This design was run with a modified .lib file in place of the original IHP SG13G2 PDK's. Gate delays, capacitances and power were changed (see the excerpt below), so these are not the results of the original IHP SG13G2. The PDK's .lef, .gds and wire RC files are unchanged.

<file path="config.mk">
export PLATFORM = ihp-sg13g2
export DESIGN_NAME = bitwise_gate_pipe
export DESIGN_NICKNAME = d
export VERILOG_FILES = /design/src/rtl/bitwise_gate_pipe.sv
export SDC_FILE = /design/constraint.sdc
export NUM_CORES = 1
export LEC_CHECK = 0
export ABC_AREA = 0
export BUFFER_PORTS_ARGS = -buffer_cell sg13g2_buf_2
export CAP_MARGIN = 20
export CORE_MARGIN = 20
export CORE_UTILIZATION = 40
export DETAILED_ROUTE_END_ITERATION = 8
export GPL_TIMING_DRIVEN = 0
export LIB_FILES = /design/modified/sg13g2_stdcell_typ_1p20V_25C.lib
export PLACE_DENSITY_LB_ADDON = 0.3
export SYNTH_ARGS = -nofsm -noshare
export SYNTH_HDL_FRONTEND = slang
export SYNTH_SLANG_ARGS = --single-unit
</file>
<file path="constraint.sdc">
create_clock -name clk -period 2.8 [get_ports clk]
set_clock_uncertainty 0.15 [all_clocks]
set_input_delay 0.28 -clock clk [delete_from_list [all_inputs] [get_ports clk]]
set_output_delay 0.28 -clock clk [all_outputs]
set_load 0.03 [all_outputs]
</file>
<file path="src/rtl/bitwise_gate_pipe.sv">
// Pipelined bitwise logic unit: eight selectable ops on two WIDTH-bit operands, STAGES deep, valid/ready on both sides.
// Optional completed-transfer counter enabled by defining BITWISE_GATE_PIPE_TXN_CNT_EN.
module bitwise_gate_pipe #(
    parameter int unsigned WIDTH  = 8,
    parameter int unsigned STAGES = 2
) (
    input  logic             clk,
    input  logic             rst_n,
    input  logic             in_valid,
    output logic             in_ready,
    input  logic [WIDTH-1:0] a,
    input  logic [WIDTH-1:0] b,
    input  logic [2:0]       op,
    output logic             out_valid,
    input  logic             out_ready,
    output logic [WIDTH-1:0] c,
    output logic             c_zero,
`ifdef BITWISE_GATE_PIPE_TXN_CNT_EN
    output logic [15:0]      txn_count,
    input  logic             clr_count,
`endif
    output logic             busy
);

    localparam int unsigned LAST = STAGES - 1;

    typedef enum logic [2:0] {
        OP_AND  = 3'd0,
        OP_OR   = 3'd1,
        OP_NOR  = 3'd2,
        OP_NAND = 3'd3,
        OP_XOR  = 3'd4,
        OP_XNOR = 3'd5,
        OP_NOTA = 3'd6,
        OP_PASS = 3'd7
    } op_e;

    logic [WIDTH-1:0]  res;
    logic [STAGES-1:0] vld_q;
    logic [STAGES-1:0] vld_d;
    logic [STAGES-1:0] load;
    logic [STAGES:0]   vld_src;
    logic [WIDTH-1:0]  dat_q [STAGES];
    logic              zf_q  [STAGES];

    always_comb begin
        res = a;
        case (op_e'(op))
            OP_AND:  res = a & b;
            OP_OR:   res = a | b;
            OP_NOR:  res = ~(a | b);
            OP_NAND: res = ~(a & b);
            OP_XOR:  res = a ^ b;
            OP_XNOR: res = ~(a ^ b);
            OP_NOTA: res = ~a;
            OP_PASS: res = a;
            default: res = a;
        endcase
    end

    // Stage k can load unless it and every stage after it are occupied and the output is stalled.
    assign vld_src = {vld_q, in_valid};

    always_comb begin
        load  = '0;
        vld_d = '0;
        for (int k = 0; k < STAGES; k++) begin
            load[k]  = out_ready || !(&(vld_q | STAGES'((1 << k) - 1)));
            vld_d[k] = load[k] ? vld_src[k] : vld_q[k];
        end
    end

    assign in_ready = load[0];

    always_ff @(posedge clk or negedge rst_n) begin
        if (!rst_n) begin
            vld_q <= '0;
            busy  <= 1'b0;
        end else begin
            vld_q <= vld_d;
            busy  <= |vld_d;
        end
    end

    // Data registers only move when a real entry arrives, so idle operands never touch state.
    for (genvar k = 0; k < STAGES; k++) begin : g_stage
        if (k == 0) begin : g_head
            always_ff @(posedge clk or negedge rst_n) begin
                if (!rst_n) begin
                    dat_q[0] <= '0;
                    zf_q[0]  <= 1'b0;
                end else if (load[0] && in_valid) begin
                    dat_q[0] <= res;
                    zf_q[0]  <= ~|res;
                end
            end
        end else begin : g_tail
            always_ff @(posedge clk or negedge rst_n) begin
                if (!rst_n) begin
                    dat_q[k] <= '0;
                    zf_q[k]  <= 1'b0;
                end else if (load[k] && vld_q[k-1]) begin
                    dat_q[k] <= dat_q[k-1];
                    zf_q[k]  <= zf_q[k-1];
                end
            end
        end
    end

    assign out_valid = vld_q[LAST];
    assign c         = dat_q[LAST];
    assign c_zero    = zf_q[LAST];

`ifdef BITWISE_GATE_PIPE_TXN_CNT_EN
    // Saturating count of output handshakes; clear takes priority over a same-cycle increment.
    always_ff @(posedge clk or negedge rst_n) begin
        if (!rst_n) begin
            txn_count <= '0;
        end else if (clr_count) begin
            txn_count <= '0;
        end else if (out_valid && out_ready && (txn_count != 16'hFFFF)) begin
            txn_count <= txn_count + 16'd1;
        end
    end
`endif

endmodule

</file>
<file path="ihp-sg13g2_excerpts/config.mk">
# Some lines of ihp-sg13g2/config.mk
# The design's config.mk overrides what is set with ?=.
export DONT_USE_CELLS += \
sg13g2_lgcp_1 \
sg13g2_sighold \
sg13g2_slgcp_1 \
sg13g2_dfrbp_2
export IO_PLACER_V ?= Metal2
export IO_PLACER_H ?= Metal3
export CORE_MARGIN ?= 17.5
export PLACE_DENSITY ?= 0.65
export MIN_ROUTING_LAYER    ?= Metal2
export MAX_ROUTING_LAYER    ?= Metal5
</file>
<file path="ihp-sg13g2_excerpts/tech.lef">
# Some lines of ihp-sg13g2/lef/sg13g2_tech.lef
LAYER Metal1
  TYPE ROUTING ;
  DIRECTION HORIZONTAL ;
  PITCH 0.42 ;
  WIDTH 0.16 ;
END Metal1
LAYER Metal2
  TYPE ROUTING ;
  DIRECTION VERTICAL ;
  PITCH 0.48 ;
  WIDTH 0.20 ;
END Metal2
LAYER Metal3
  TYPE ROUTING ;
  DIRECTION HORIZONTAL ;
  PITCH 0.42 ;
  WIDTH 0.20 ;
END Metal3
LAYER Metal4
  TYPE ROUTING ;
  DIRECTION VERTICAL ;
  PITCH 0.48 ;
  WIDTH 0.20 ;
END Metal4
LAYER Metal5
  TYPE ROUTING ;
  DIRECTION HORIZONTAL ;
  PITCH 0.42 ;
  WIDTH 0.20 ;
END Metal5
# Some lines of ihp-sg13g2/lef/sg13g2_stdcell.lef
SITE CoreSite
  CLASS CORE ;
  SIZE 0.48 BY 3.78 ;
END CoreSite
</file>
<file path="ihp-sg13g2_excerpts/setRC.tcl">
# Some lines of ihp-sg13g2/setRC.tcl
# kohm/um and pF/um, for estimates until the routed wires are extracted.
set_layer_rc -layer Metal2 -resistance 2.53519E-03 -capacitance 1.69121E-04
set_layer_rc -layer Metal3 -resistance 1.54329E-03 -capacitance 1.82832E-04
set_layer_rc -layer Metal4 -resistance 6.31424E-04 -capacitance 1.66454E-04
set_layer_rc -layer Metal5 -resistance 6.84051E-04 -capacitance 8.57431E-05
set_wire_rc -signal -resistance 2.07259E-03 -capacitance 1.73072E-04
set_wire_rc -clock -resistance 2.48603E-03 -capacitance 1.44812E-04
</file>
<file path="ihp-sg13g2_excerpts/modified/cells.lib">
/* modified .lib: these are not the original PDK's values */
/* Excerpt of the modified library that the flow read. It holds, for a selection of cell families,
   the type with the most instances after synthesis of the first run. It also covers part of the
   worst setup path after synthesis of the first run. Delay tables are given for some arcs of that
   path, cut to the rows and columns near its slews and loads. Of an arc's conditions, only those
   that set its delay on the path are kept. The other tables are samples, cut to their first index
   points. Everything else is left out. */
/* /design/modified/sg13g2_stdcell_typ_1p20V_25C.lib (modified) */
library (sg13g2_stdcell_typ_1p20V_25C) {
  delay_model : table_lookup;
  capacitive_load_unit (1,pf);
  leakage_power_unit : "1pW";
  time_unit : "1ns";
  voltage_unit : "1V";
  nom_voltage : 1.2;
  power_lut_template (POWER_7x7ds1) {
    variable_1 : input_transition_time;
    variable_2 : total_output_net_capacitance;
  }
  lu_table_template (TIMING_DELAY_7x7ds1) {
    variable_1 : input_net_transition;
    variable_2 : total_output_net_capacitance;
  }
  power_lut_template (passive_POWER_7x1ds1) {
    variable_1 : input_transition_time;
  }
  cell (sg13g2_a21oi_1) {
    area : 9.072;
    cell_leakage_power : 82.4234;
    pin (Y) {
      direction : "output";
      function : "!((A1*A2)+B1)";
      timing () {
        related_pin : "A1";
        timing_sense : negative_unate;
        timing_type : combinational;
        cell_rise (TIMING_DELAY_7x7ds1) {
          index_1 ("0.0186, 0.0966");
          index_2 ("0.001, 0.0234");
          values ( \
            "0.0440956, 0.167981", \
            "0.0682889, 0.198492" \
          );
        }
      }
      internal_power () {
        related_pin : "B1";
        rise_power (POWER_7x7ds1) {
          index_1 ("0.0186, 0.0966, 0.174");
          index_2 ("0.001, 0.0234");
          values ( \
            "0.00251345, 0.00301494", \
            "0.00244683, 0.00273601", \
            "0.00261942, 0.00265021" \
          );
        }
      }
    }
    pin (A1) {
      direction : "input";
      capacitance : 0.00301392;
    }
    pin (A2) {
      direction : "input";
      capacitance : 0.00304949;
    }
    pin (B1) {
      direction : "input";
      capacitance : 0.00287829;
    }
  }
  cell (sg13g2_and2_1) {
    area : 9.072;
    cell_leakage_power : 184.397;
    pin (X) {
      direction : "output";
      function : "(A*B)";
      timing () {
        related_pin : "A";
        timing_sense : positive_unate;
        timing_type : combinational;
        cell_rise (TIMING_DELAY_7x7ds1) {
          index_1 ("0.0186, 0.0966");
          index_2 ("0.001, 0.0234, 0.039");
          values ( \
            "0.0762421, 0.155344, 0.205603", \
            "0.11326, 0.193482, 0.243653" \
          );
        }
      }
    }
    pin (A) {
      direction : "input";
      capacitance : 0.0033816;
    }
    pin (B) {
      direction : "input";
      capacitance : 0.00337304;
    }
  }
  cell (sg13g2_buf_1) {
    area : 7.2576;
    cell_leakage_power : 93.7694;
    pin (X) {
      direction : "output";
      function : "A";
      timing () {
        related_pin : "A";
        timing_sense : positive_unate;
        timing_type : combinational;
        cell_rise (TIMING_DELAY_7x7ds1) {
          index_1 ("0.174, 0.3294");
          index_2 ("0.039, 0.0648");
          values ( \
            "0.158614, 0.211846", \
            "0.182178, 0.23517" \
          );
        }
      }
    }
    pin (A) {
      direction : "input";
      capacitance : 0.0024671;
    }
  }
  cell (sg13g2_dfrbpq_1) {
    area : 48.9888;
    cell_leakage_power : 326.73;
    pin (Q) {
      direction : "output";
      function : "IQ";
      timing () {
        related_pin : "CLK";
        timing_sense : non_unate;
        timing_type : rising_edge;
        cell_rise (TIMING_DELAY_7x7ds1) {
          index_1 ("0.0186, 0.0966, 0.174");
          index_2 ("0.001, 0.0234");
          values ( \
            "0.101603, 0.144011", \
            "0.126024, 0.168806", \
            "0.142709, 0.185413" \
          );
        }
      }
    }
    pin (CLK) {
      direction : "input";
      capacitance : 0.00324053;
      internal_power () {
        rise_power (passive_POWER_7x1ds1) {
          index_1 ("0.0186, 0.0966, 0.174");
          values ( \
            "0.00972118, 0.00938124, 0.00940447" \
          );
        }
      }
    }
    pin (D) {
      direction : "input";
      capacitance : 0.00166096;
    }
    pin (RESET_B) {
      direction : "input";
      capacitance : 0.00595139;
    }
    ff (IQ,IQN) {
      clear : "RESET_B'";
      clocked_on : "CLK";
      next_state : "D";
    }
  }
  cell (sg13g2_inv_1) {
    area : 5.4432;
    cell_leakage_power : 69.3035;
    pin (Y) {
      direction : "output";
      function : "!(A)";
      timing () {
        related_pin : "A";
        timing_sense : negative_unate;
        timing_type : combinational;
        cell_rise (TIMING_DELAY_7x7ds1) {
          index_1 ("0.0186, 0.0966, 0.174");
          index_2 ("0.001, 0.0234, 0.039");
          values ( \
            "0.0172743, 0.0713134, 0.107635", \
            "0.0334601, 0.106998, 0.144767", \
            "0.0415458, 0.135265, 0.177439" \
          );
        }
      }
    }
    pin (A) {
      direction : "input";
      capacitance : 0.00249468;
    }
  }
  cell (sg13g2_mux2_1) {
    area : 18.144;
    cell_leakage_power : 300.534;
    pin (X) {
      direction : "output";
      function : "(!S*A0)+(S*A1)";
      timing () {
        related_pin : "A0";
        timing_sense : positive_unate;
        timing_type : combinational;
        cell_rise (TIMING_DELAY_7x7ds1) {
          index_1 ("0.0186, 0.0966, 0.174");
          index_2 ("0.001, 0.0234, 0.039");
          values ( \
            "0.0528785, 0.100146, 0.129856", \
            "0.0766482, 0.124138, 0.153913", \
            "0.0928234, 0.140911, 0.170782" \
          );
        }
      }
    }
    pin (A0) {
      direction : "input";
      capacitance : 0.00275274;
    }
    pin (A1) {
      direction : "input";
      capacitance : 0.00285576;
    }
    pin (S) {
      direction : "input";
      capacitance : 0.00499981;
    }
  }
  cell (sg13g2_nand2_1) {
    area : 7.2576;
    cell_leakage_power : 74.746;
    pin (Y) {
      direction : "output";
      function : "!(A*B)";
      timing () {
        related_pin : "B";
        timing_sense : negative_unate;
        timing_type : combinational;
        cell_rise (TIMING_DELAY_7x7ds1) {
          index_1 ("0.174, 0.3294, 0.6408");
          index_2 ("0.001, 0.0234, 0.039, 0.0648");
          values ( \
            "0.0784661, 0.200039, 0.258769, 0.347183", \
            "0.100022, 0.264598, 0.337964, 0.44012", \
            "0.126445, 0.358718, 0.457315, 0.590239" \
          );
        }
        cell_fall (TIMING_DELAY_7x7ds1) {
          index_1 ("0.0186, 0.0966, 0.174");
          index_2 ("0.001, 0.0234");
          values ( \
            "0.0417225, 0.152528", \
            "0.0710363, 0.196421", \
            "0.0880257, 0.233667" \
          );
        }
      }
      internal_power () {
        related_pin : "B";
        rise_power (POWER_7x7ds1) {
          index_1 ("0.0186, 0.0966");
          index_2 ("0.001, 0.0234, 0.039");
          values ( \
            "0.0012468, 0.0013411, 0.00132532", \
            "0.00114929, 0.00125409, 0.00125741" \
          );
        }
      }
    }
    pin (A) {
      direction : "input";
      capacitance : 0.00366513;
    }
    pin (B) {
      direction : "input";
      capacitance : 0.00378221;
    }
  }
  cell (sg13g2_nand3b_1) {
    area : 12.7008;
    pin (Y) {
      direction : "output";
      function : "!(!A_N*B*C)";
      timing () {
        related_pin : "A_N";
        timing_sense : positive_unate;
        timing_type : combinational;
        cell_fall (TIMING_DELAY_7x7ds1) {
          index_1 ("0.0186, 0.0966");
          index_2 ("0.0234, 0.039");
          values ( \
            "0.254728, 0.36578", \
            "0.292308, 0.403678" \
          );
        }
      }
    }
    pin (A_N) {
      direction : "input";
      capacitance : 0.00282265;
    }
    pin (B) {
      direction : "input";
      capacitance : 0.00377582;
    }
    pin (C) {
      direction : "input";
      capacitance : 0.0037971;
    }
  }
  cell (sg13g2_nor3_1) {
    area : 9.072;
    cell_leakage_power : 116.003;
    pin (Y) {
      direction : "output";
      function : "!(A+B+C)";
      timing () {
        related_pin : "A";
        timing_sense : negative_unate;
        timing_type : combinational;
        cell_rise (TIMING_DELAY_7x7ds1) {
          index_1 ("0.0186, 0.0966");
          index_2 ("0.001, 0.0234, 0.039");
          values ( \
            "0.0852109, 0.305918, 0.457478", \
            "0.113597, 0.336312, 0.488347" \
          );
        }
      }
    }
    pin (A) {
      direction : "input";
      capacitance : 0.00280021;
    }
    pin (B) {
      direction : "input";
      capacitance : 0.0028107;
    }
    pin (C) {
      direction : "input";
      capacitance : 0.00269585;
    }
  }
  cell (sg13g2_o21ai_1) {
    area : 9.072;
    cell_leakage_power : 127.906;
    pin (Y) {
      direction : "output";
      function : "!((A1+A2)*B1)";
      timing () {
        related_pin : "B1";
        timing_sense : negative_unate;
        timing_type : combinational;
        when : "(!A1 * A2)";
        cell_rise (TIMING_DELAY_7x7ds1) {
          index_1 ("0.0186, 0.0966");
          index_2 ("0.001, 0.0234");
          values ( \
            "0.0241144, 0.095554", \
            "0.0459926, 0.135476" \
          );
        }
      }
    }
    pin (A1) {
      direction : "input";
      capacitance : 0.00407958;
    }
    pin (A2) {
      direction : "input";
      capacitance : 0.00404213;
    }
    pin (B1) {
      direction : "input";
      capacitance : 0.00388365;
    }
  }
  cell (sg13g2_or2_1) {
    area : 9.072;
    cell_leakage_power : 116.044;
    pin (X) {
      direction : "output";
      function : "(A+B)";
      timing () {
        related_pin : "A";
        timing_sense : positive_unate;
        timing_type : combinational;
        cell_rise (TIMING_DELAY_7x7ds1) {
          index_1 ("0.0186, 0.0966, 0.174");
          index_2 ("0.001, 0.0234");
          values ( \
            "0.0636944, 0.138245", \
            "0.105689, 0.180832", \
            "0.132772, 0.208896" \
          );
        }
      }
    }
    pin (A) {
      direction : "input";
      capacitance : 0.00316;
    }
    pin (B) {
      direction : "input";
      capacitance : 0.00294031;
    }
  }
  cell (sg13g2_xnor2_1) {
    area : 14.5152;
    cell_leakage_power : 151.918;
    pin (Y) {
      direction : "output";
      function : "!(A^B)";
      timing () {
        related_pin : "A";
        timing_sense : non_unate;
        timing_type : combinational;
        cell_rise (TIMING_DELAY_7x7ds1) {
          index_1 ("0.0186, 0.0966");
          index_2 ("0.001, 0.0234");
          values ( \
            "0.0609236, 0.208785", \
            "0.0917703, 0.244813" \
          );
        }
      }
    }
    pin (A) {
      direction : "input";
      capacitance : 0.00562179;
    }
    pin (B) {
      direction : "input";
      capacitance : 0.00508831;
    }
  }
}
</file>
Results with the modified .lib:
# Cells and area after synthesis of the first run, for the excerpt's cell types
[synth_cells_by_type]
columns = ["cell", "n", "area_um2"]
rows = [
  ["nand2_1", 31, 225.0],
  ["a21oi_1", 22, 199.6],
  ["dfrbpq_1", 21, 1028.8],
  ["nor3_1", 14, 127.0],
  ["or2_1", 14, 127.0],
  ["o21ai_1", 11, 99.8],
  ["inv_1", 11, 59.9],
  ["buf_1", 10, 72.6],
  ["mux2_1", 9, 163.3],
  ["and2_1", 4, 36.3],
  ["xnor2_1", 2, 29.0],
  ["nand3b_1", 2, 25.4],
  ["other types (12)", 44, 511.5],
  ["all cells", 195, 2705.2],
]

# Worst setup path after synthesis of the first run, arc by arc
# No wires, ideal clock.
[synth_path_start]
path_kind = "in2reg"
input_arrival_ns = 0.2800
[synth_arcs]
columns = ["cell", "pins", "edge_in_out", "input_transition_ns", "fanout", "load_pF", "cell_delay_ns"]
rows = [
  ["nand3b_1", "A_N to Y", "fall to fall", 0.0000, 3, 0.0373, 0.3448],
  ["nand2_1", "B to Y", "fall to rise", 0.3871, 9, 0.0328, 0.3290],
  ["buf_1", "A to X", "rise to rise", 0.2595, 10, 0.0406, 0.1749],
  ["nand2_1", "B to Y", "rise to fall", 0.1289, 1, 0.0038, 0.0947],
  ["o21ai_1", "B1 to Y", "fall to rise", 0.0554, 1, 0.0016, 0.0368],
]
[synth_capture]
t_arrival_ns = 1.2602
required_time_ns = 2.5665
slack_ns = 1.3062

Results with the modified .lib:
==> summary.md, run 1 <==
| Metric | Value |
|---|---|
| Status | finished clean |
| Hold Buf Count CTS | 0 |
| Peak VDD IR | around 2.1 mV |
| CP Launch Type | input pin |
| Minimum clock period | between 1500 and 2000 ps |
| Final nets | between 200 and 300 |
| Final Max Slew Viols | 0 |
| WL Metal3 | roughly 2300 um |
| Core area | approximately 0.0065 sq mm |
| Combinational group share of total power | between 20% and 30% |
| Register bit total from synthesis | 21 |
| CTS tree | done |
| Grt ovf | 0 |
| Initial DRC count | 63 |
| # Post-CTS Setup Buffers | 0 |
| Total power draw | 0.754 mW |
| Post-Synthesis Cells | 195 |
| Slowest stage delay, CP | 180 ps |
| Worst Hold Depth | 1 |
| WL final | ~5300 um |
| Post-synthesis cell type count | 24 |
| Die ar. | 0.0149 sq mm |
| Via-per-instance ratio | ~5.7 |
| Ant. Diodes | 0 |
| Max-Cap Viols | 0 |
| Max Root-Sink Buffers | 2 |
| Largest delay share family, worst path | simple AND/OR/NAND/NOR gates |
| First-pass GRT wire length | 8510 um |
| WP buf/inv | 5 |
| Syn_nets | 218 |
| Worst Path Required | between 2000 and 3000 ps |
| CTS Buf Count | 5 |
| Avg Cell Area, Syn | between 10 and 15 sq um |
| Worst-path cell chain | buf_2, buf_8, buf_1, buf_8, buf_1, nor3_1, a221oi_1, or2_1, a221oi_1, nand4_1, o21ai_1 |
| Most frequent cells in the layout | buf_2 (39), nand2_1 (31), buf_1 (22), a21oi_1 (22), dfrbpq_1 (21) |
| Post-synthesis compound-gate area fraction | 17.1% |
| DP Wirelength | 4320 um |
| Critical-path top delay cell | a221oi_1 |
| Antenna viol nets, final | 0 |
| Vias | between 1000 and 1500 |
| I/O Buffers | 33 |
| Skew-Pair Late Insertion Delay | approximately 130 ps |
| Reg2reg path depth | 7 |
| Gp weighted congestion | ~0.5 |
| Share of cells above drive strength 1 | around a fifth |
| Drt wl/cell | about 21 um |
| Max-fanout violation count | 0 |
| Clock sinks | 21 |
| Final setup vio count | 0 |
| Most common cell after layout, fill and taps aside | buf_2 |
| Die X | ~120 um |
| Synth Cell Area | around 0.0027 sq mm |
| DRC | 0 |
| Critical Path Sink Type | flip-flop |
| NetSw | about 0.20 mW |
| Power Internal | between 0.5 and 0.6 mW |
| Clk network pwr share | approximately 18% |
| # IOs | 35 |
| Core Util, Final | about half |
| Seq/Total Area, Yosys | between 30% and 40% |
| Number of global-route vias before repair | between 1000 and 1500 |
| Row count | 21 |
| Unrepaired setup endpoints after global routing | no |
| Yosys warns | 1 |
| Largest family of logic cells by synthesized area | simple AND/OR/NAND/NOR gates |
| Well Taps | 0 |
| Largest net degree at the start of global routing | 9 |
| Resize count post-CTS | 0 |
| Number of antenna violations at the first check in global routing | 0 |
| Fin area | approximately 0.0032 sq mm |
| Mux contribution to synthesized area | under 10% |
| XOR/XNOR Fraction of Synth Area | roughly 1.1% |
| Net Sw Frac | roughly a quarter |
| Slew margin rel. | roughly 90% |
| Top Metal Used | Metal4 |
| Initial Utilization | 41.5% |
| Routed Metal4 length | 128 um |
| Min-delay worst type | flip-flop to flip-flop |
| Clock transition at path regs | 30 ps |
| CP Max Fanout | 8 |
| Fmax | 0.631 GHz |
| Post-Place Cell Area | 0.00309 sq mm |
| PwrDens | 236 mW/mm^2 |
| Crit share post-route | ~57% |
| 1st-pass router iterations | 4 |
| H-tree depth | 2 |
| CTS root buf | buf_4 |
| Sequential share of power | a little under three fifths |
| Critical path depth | 11 |
| Layout area overhead | 18.0% |
| Crit path kind | input pin to flip-flop |
| Slew @ Worst Pin | roughly 290 ps |
| Leak Pwr | around 220 nW |
| Tot GR Track Use | between 5 and 6% |
| Final setup TNS | 0 ps |
| CP Data Arrival Time | 1490 ps |
| Die H | around 120 um |
| Final hold vios | 0 |
| Wl on Metal2 | around 2900 um |
| Simple-gate share of the synthesized area | roughly 28% |
sequential cells by signal (all words and copies together), names as in the netlist:
signal,cells
c_zero,1
zf_q,1
c,8
vld_q,2
dat_q,8
busy,1
routing by layer:
layer | vias up | global-route usage (%)
Metal5 | - | 0
Metal2 | 610 | 13.1
Metal1 | 789 | -
Metal4 | 0 | 0
Metal3 | 23 | 7.80
final timing paths:
kind,from,to,slack [ps]
max,op[1],zf_q[1],1210
min,c[4],c[4],50
max reg2reg,vld_q[1],dat_q[10],1650
min reg2reg,c[4],c[4],50
max in group asynchronous,rst_n,busy,2010
min in group asynchronous,rst_n,dat_q[8],270
power groups by stage:
stage,sequential [mW],combinational [mW],clock [mW]
final,0.430,0.189,0.136
after global routing,0.435,0.209,0.150
after CTS,0.431,0.192,0.139
after detailed placement,0.435,0.191,0
after global placement,0.433,0.185,0
after floorplan,0.431,0.128,0
area by class of cell:
type / count / area [sq um]
Buffer: 18 / 200
Clock buffer: 8 / 99.8
Fill cell: 423 / 3320
Inverter: 11 / 59.9
Multi-Input combinational cell: 145 / 1420
Sequential cell: 21 / 1030
Timing Repair Buffer: 45 / 386
worst reg2reg max path: stages (launching register included):
cell      delay [ps]
dfrbpq_1         130
nand3b_1         170
nand2_1          110
buf_1            140
buf_1            100
buf_1            130
nand2_1          100
o21ai_1           40
stage by stage:
stage	setup slack, ps	hold WS, ps	cells
after floorplan	1310	42.9	195
after global placement	1280	47.2	228
after detailed placement	1060	48.5	240
after CTS	1200	54.7	248
after global routing	1120	60.6	248
final	1210	53.4	248
Yosys cell counts:
master	n	area share (%)
a21oi_1	22	7.4
a221oi_1	9	4.8
a22oi_1	3	1.2
and2_1	4	1.3
and3_1	1	0.47
buf_1	10	2.7
buf_2	3	1.0
buf_4	2	1.1
buf_8	3	2.6
dfrbpq_1	21	38
inv_1	11	2.2
mux2_1	9	6.0
nand2_1	31	8.3
nand2b_1	12	4.0
nand3_1	6	2.0
nand3b_1	2	0.94
nand4_1	1	0.40
nor2_1	2	0.54
nor2_2	1	0.40
nor2b_1	1	0.34
nor3_1	14	4.7
o21ai_1	11	3.7
or2_1	14	4.7
xnor2_1	2	1.1
cell families (layout without fill, tap and decap cells):
group                  Yosys count  in the layout
AO/OA/AOI/OAI                   45             45
flip-flops                      21             21
multiplexers                     9              9
buffers and inverters           29             82
XOR/XNOR                         2              2
AND/OR/NAND/NOR                 89             89
No activity file was read; power rests on OpenSTA's default activity.
==> inputs of run 2 (changes only) <==
==> constraint.sdc (replaced) <==
create_clock -name clk -period 1.41 [get_ports clk]
set_clock_uncertainty 0.15 [all_clocks]
set_input_delay 0.141 -clock clk [delete_from_list [all_inputs] [get_ports clk]]
set_output_delay 0.141 -clock clk [all_outputs]
set_load 0.03 [all_outputs]
Results with the modified .lib:
==> run 2 against run 1 <==
Final cell count grew 1.2%. Utilization increased by 0.53 points. Sequential power increased by 99%. Flip-flop and latch count unchanged. Critical path depth unchanged. Die area stayed put. Non-clock buffer count up 3. Via count increased by 1.1%. Clock power is 98% higher. Total power rose by 99%. Highest routed layer unchanged.
==> summary.md, run 2 (synthesis gave the netlist of run 1 again) <==
| Metric | Value |
|---|---|
| Hold Buf Count CTS | 0 |
| Total power draw | roughly 1.5 mW |
| Worst-path cell chain | buf_2, buf_8, buf_2, buf_8, buf_2, nor3_2, a221oi_1, or2_1, a221oi_1, nand4_1, o21ai_1 |
| Crit share post-route | a little over nine tenths |
| H-tree depth | 2 |
| Fmax | ~0.75 GHz |
| CP Max Fanout | 8 |
| Largest net degree at the start of global routing | 9 |
| Gp weighted congestion | just under 0.5 |
| I/O Buffers | 33 |
| Number of antenna violations at the first check in global routing | 0 |
| Final setup TNS | 0 ps |
| CTS Buf Count | 5 |
| Well Taps | 0 |
| Core area | roughly 0.0065 sq mm |
| Worst Setup Slack, final | ~72 ps |
| DP Wirelength | between 4000 and 5000 um |
| Layout area overhead | 19.2% |
| Row count | 21 |
| Slew margin rel. | between 80% and 90% |
| Via-per-instance ratio | between 5 and 6 |
| CTS tree | done |
| Peak VDD IR | approximately 4.2 mV |
| Slew @ Worst Pin | around 260 ps |
| DRC | 0 |
| Final Max Slew Viols | 0 |
| Clock sinks | 21 |
| First-pass GRT wire length | roughly 8600 um |
| WP buf/inv | 5 |
| Die X | 122 um |
| CP Data Arrival Time | 1240 ps |
| Beginning of the worst hold path | in_valid |
| Vias | roughly 1400 |
| Drt wl/cell | between 20 and 25 um |
| Die ar. | 0.0149 sq mm |
| Final hold vios | 0 |
| Most frequent CP cell | buf_2 |
| Skew-Pair Late Insertion Delay | between 100 and 150 ps |
| Final nets | around 270 |
| Initial DRC count | 76 |
| Status | finished clean |
| Antenna viol nets, final | 0 |
| CTS root buf | buf_4 |
| Crit. Startpoint | op[1] |
| Post-Place Cell Area | roughly 0.0031 sq mm |
| Max Root-Sink Buffers | 2 |
| Max-Cap Viols | 0 |
| Critical Path Sink Type | flip-flop |
| WL final | around 5400 um |
| 1st-pass router iterations | 4 |
| Minimum clock period | ~1300 ps |
| Critical-path top delay cell | a221oi_1 |
| Reg2reg setup slack | ~260 ps |
| Max-fanout violation count | 0 |
| Clock transition at path regs | roughly 30 ps |
| PwrDens | between 400 and 500 mW/mm^2 |
| Worst r2r src | vld_q[1] |
| Slowest stage delay, CP | between 150 and 200 ps |
| Number of global-route vias before repair | 1449 |
| # IOs | 35 |
| Grt ovf | 0 |
| Share of cells above drive strength 1 | 21.5% |
| Crit path kind | input pin to flip-flop |
| Most frequent cells in the layout | buf_2 (42), nand2_1 (31), buf_1 (22), a21oi_1 (22), dfrbpq_1 (21) |
| Final setup vio count | 0 |
| Die H | between 100 and 150 um |
| Worst Path Required | about 1300 ps |
| Ant. Diodes | 0 |
| Unrepaired setup endpoints after global routing | no |
| Most common cell after layout, fill and taps aside | buf_2 |
| Initial Utilization | about two fifths |
| Fin area | 0.00323 sq mm |
| Dpl ws | -188 ps |
| Largest delay share family, worst path | simple AND/OR/NAND/NOR gates |
| Leak Pwr | ~210 nW |
| CP Launch Type | input pin |
| Tot GR Track Use | under 10% |
| Min-delay worst type | input pin to flip-flop |
run 2: changes by cell type in the layout (fill, tap and decap cells not counted):
cell and change:
nor3_1 -1, buf_2 +3, nor3_2 +1
run 2: worst register-to-register path: stages, from the launching register on:
cell and delay, ps:
dfrbpq_1 130, nand3b_1 170, nand2_1 110, buf_1 140, buf_1 100, buf_1 130, nand2_1 100, o21ai_1 40
run 2: metal layers:
layer | GRT usage, % | vias to the layer above | routed length (um)
Metal1 | - | 795 | -
Metal2 | 13.3 | 611 | 2890
Metal3 | 7.77 | 31 | 2290
Metal4 | 0 | 0 | 196
Metal5 | 0 | - | 0
run 2: final timing paths:
| check | end | depth (start not counted) |
|---|---|---|
| worst min-delay path | busy | 2 |
| worst max-delay path | zf_q[1] | 11 |
| min in group asynchronous | dat_q[8] | 2 |
| max in group asynchronous | busy | 3 |
| worst min register to register | c[4] | 1 |
| worst max register to register | dat_q[10] | 7 |
run 2: final cells by class:
type | instances | area [sq um]
Clock buffer | 8 | 99.8
Inverter | 11 | 59.9
Timing Repair Buffer | 48 | 414
Multi-Input combinational cell | 145 | 1420
Sequential cell | 21 | 1030
Fill cell | 424 | 3290
Buffer | 18 | 200
run 2: through the flow:
step | std cells | hold WS, ps | utilization, %
5_1_grt | 251 | 8.83 | 49.5
4_1_cts | 251 | 10.4 | 49.4
2_1_floorplan | 195 | 42.9 | -
3_3_place_gp | 228 | 47.2 | 46.1
6_report | 251 | 16.0 | 49.5
3_5_place_dp | 240 | 48.5 | 47.5
run 2: power by group:
group	total [mW]	switching (mW)	internal (mW)
clock network	0.269	0.137	0.132
logic	0.378	0.225	0.153
registers	0.854	0.0314	0.822
total	1.50	0.393	1.11
run 2: what timing repair did:
action                     in CTS  in global routing
pin swaps                       2                  2
setup buffers                   3                  0
resized for setup               1                  2
setup endpoints to repair       1                  1
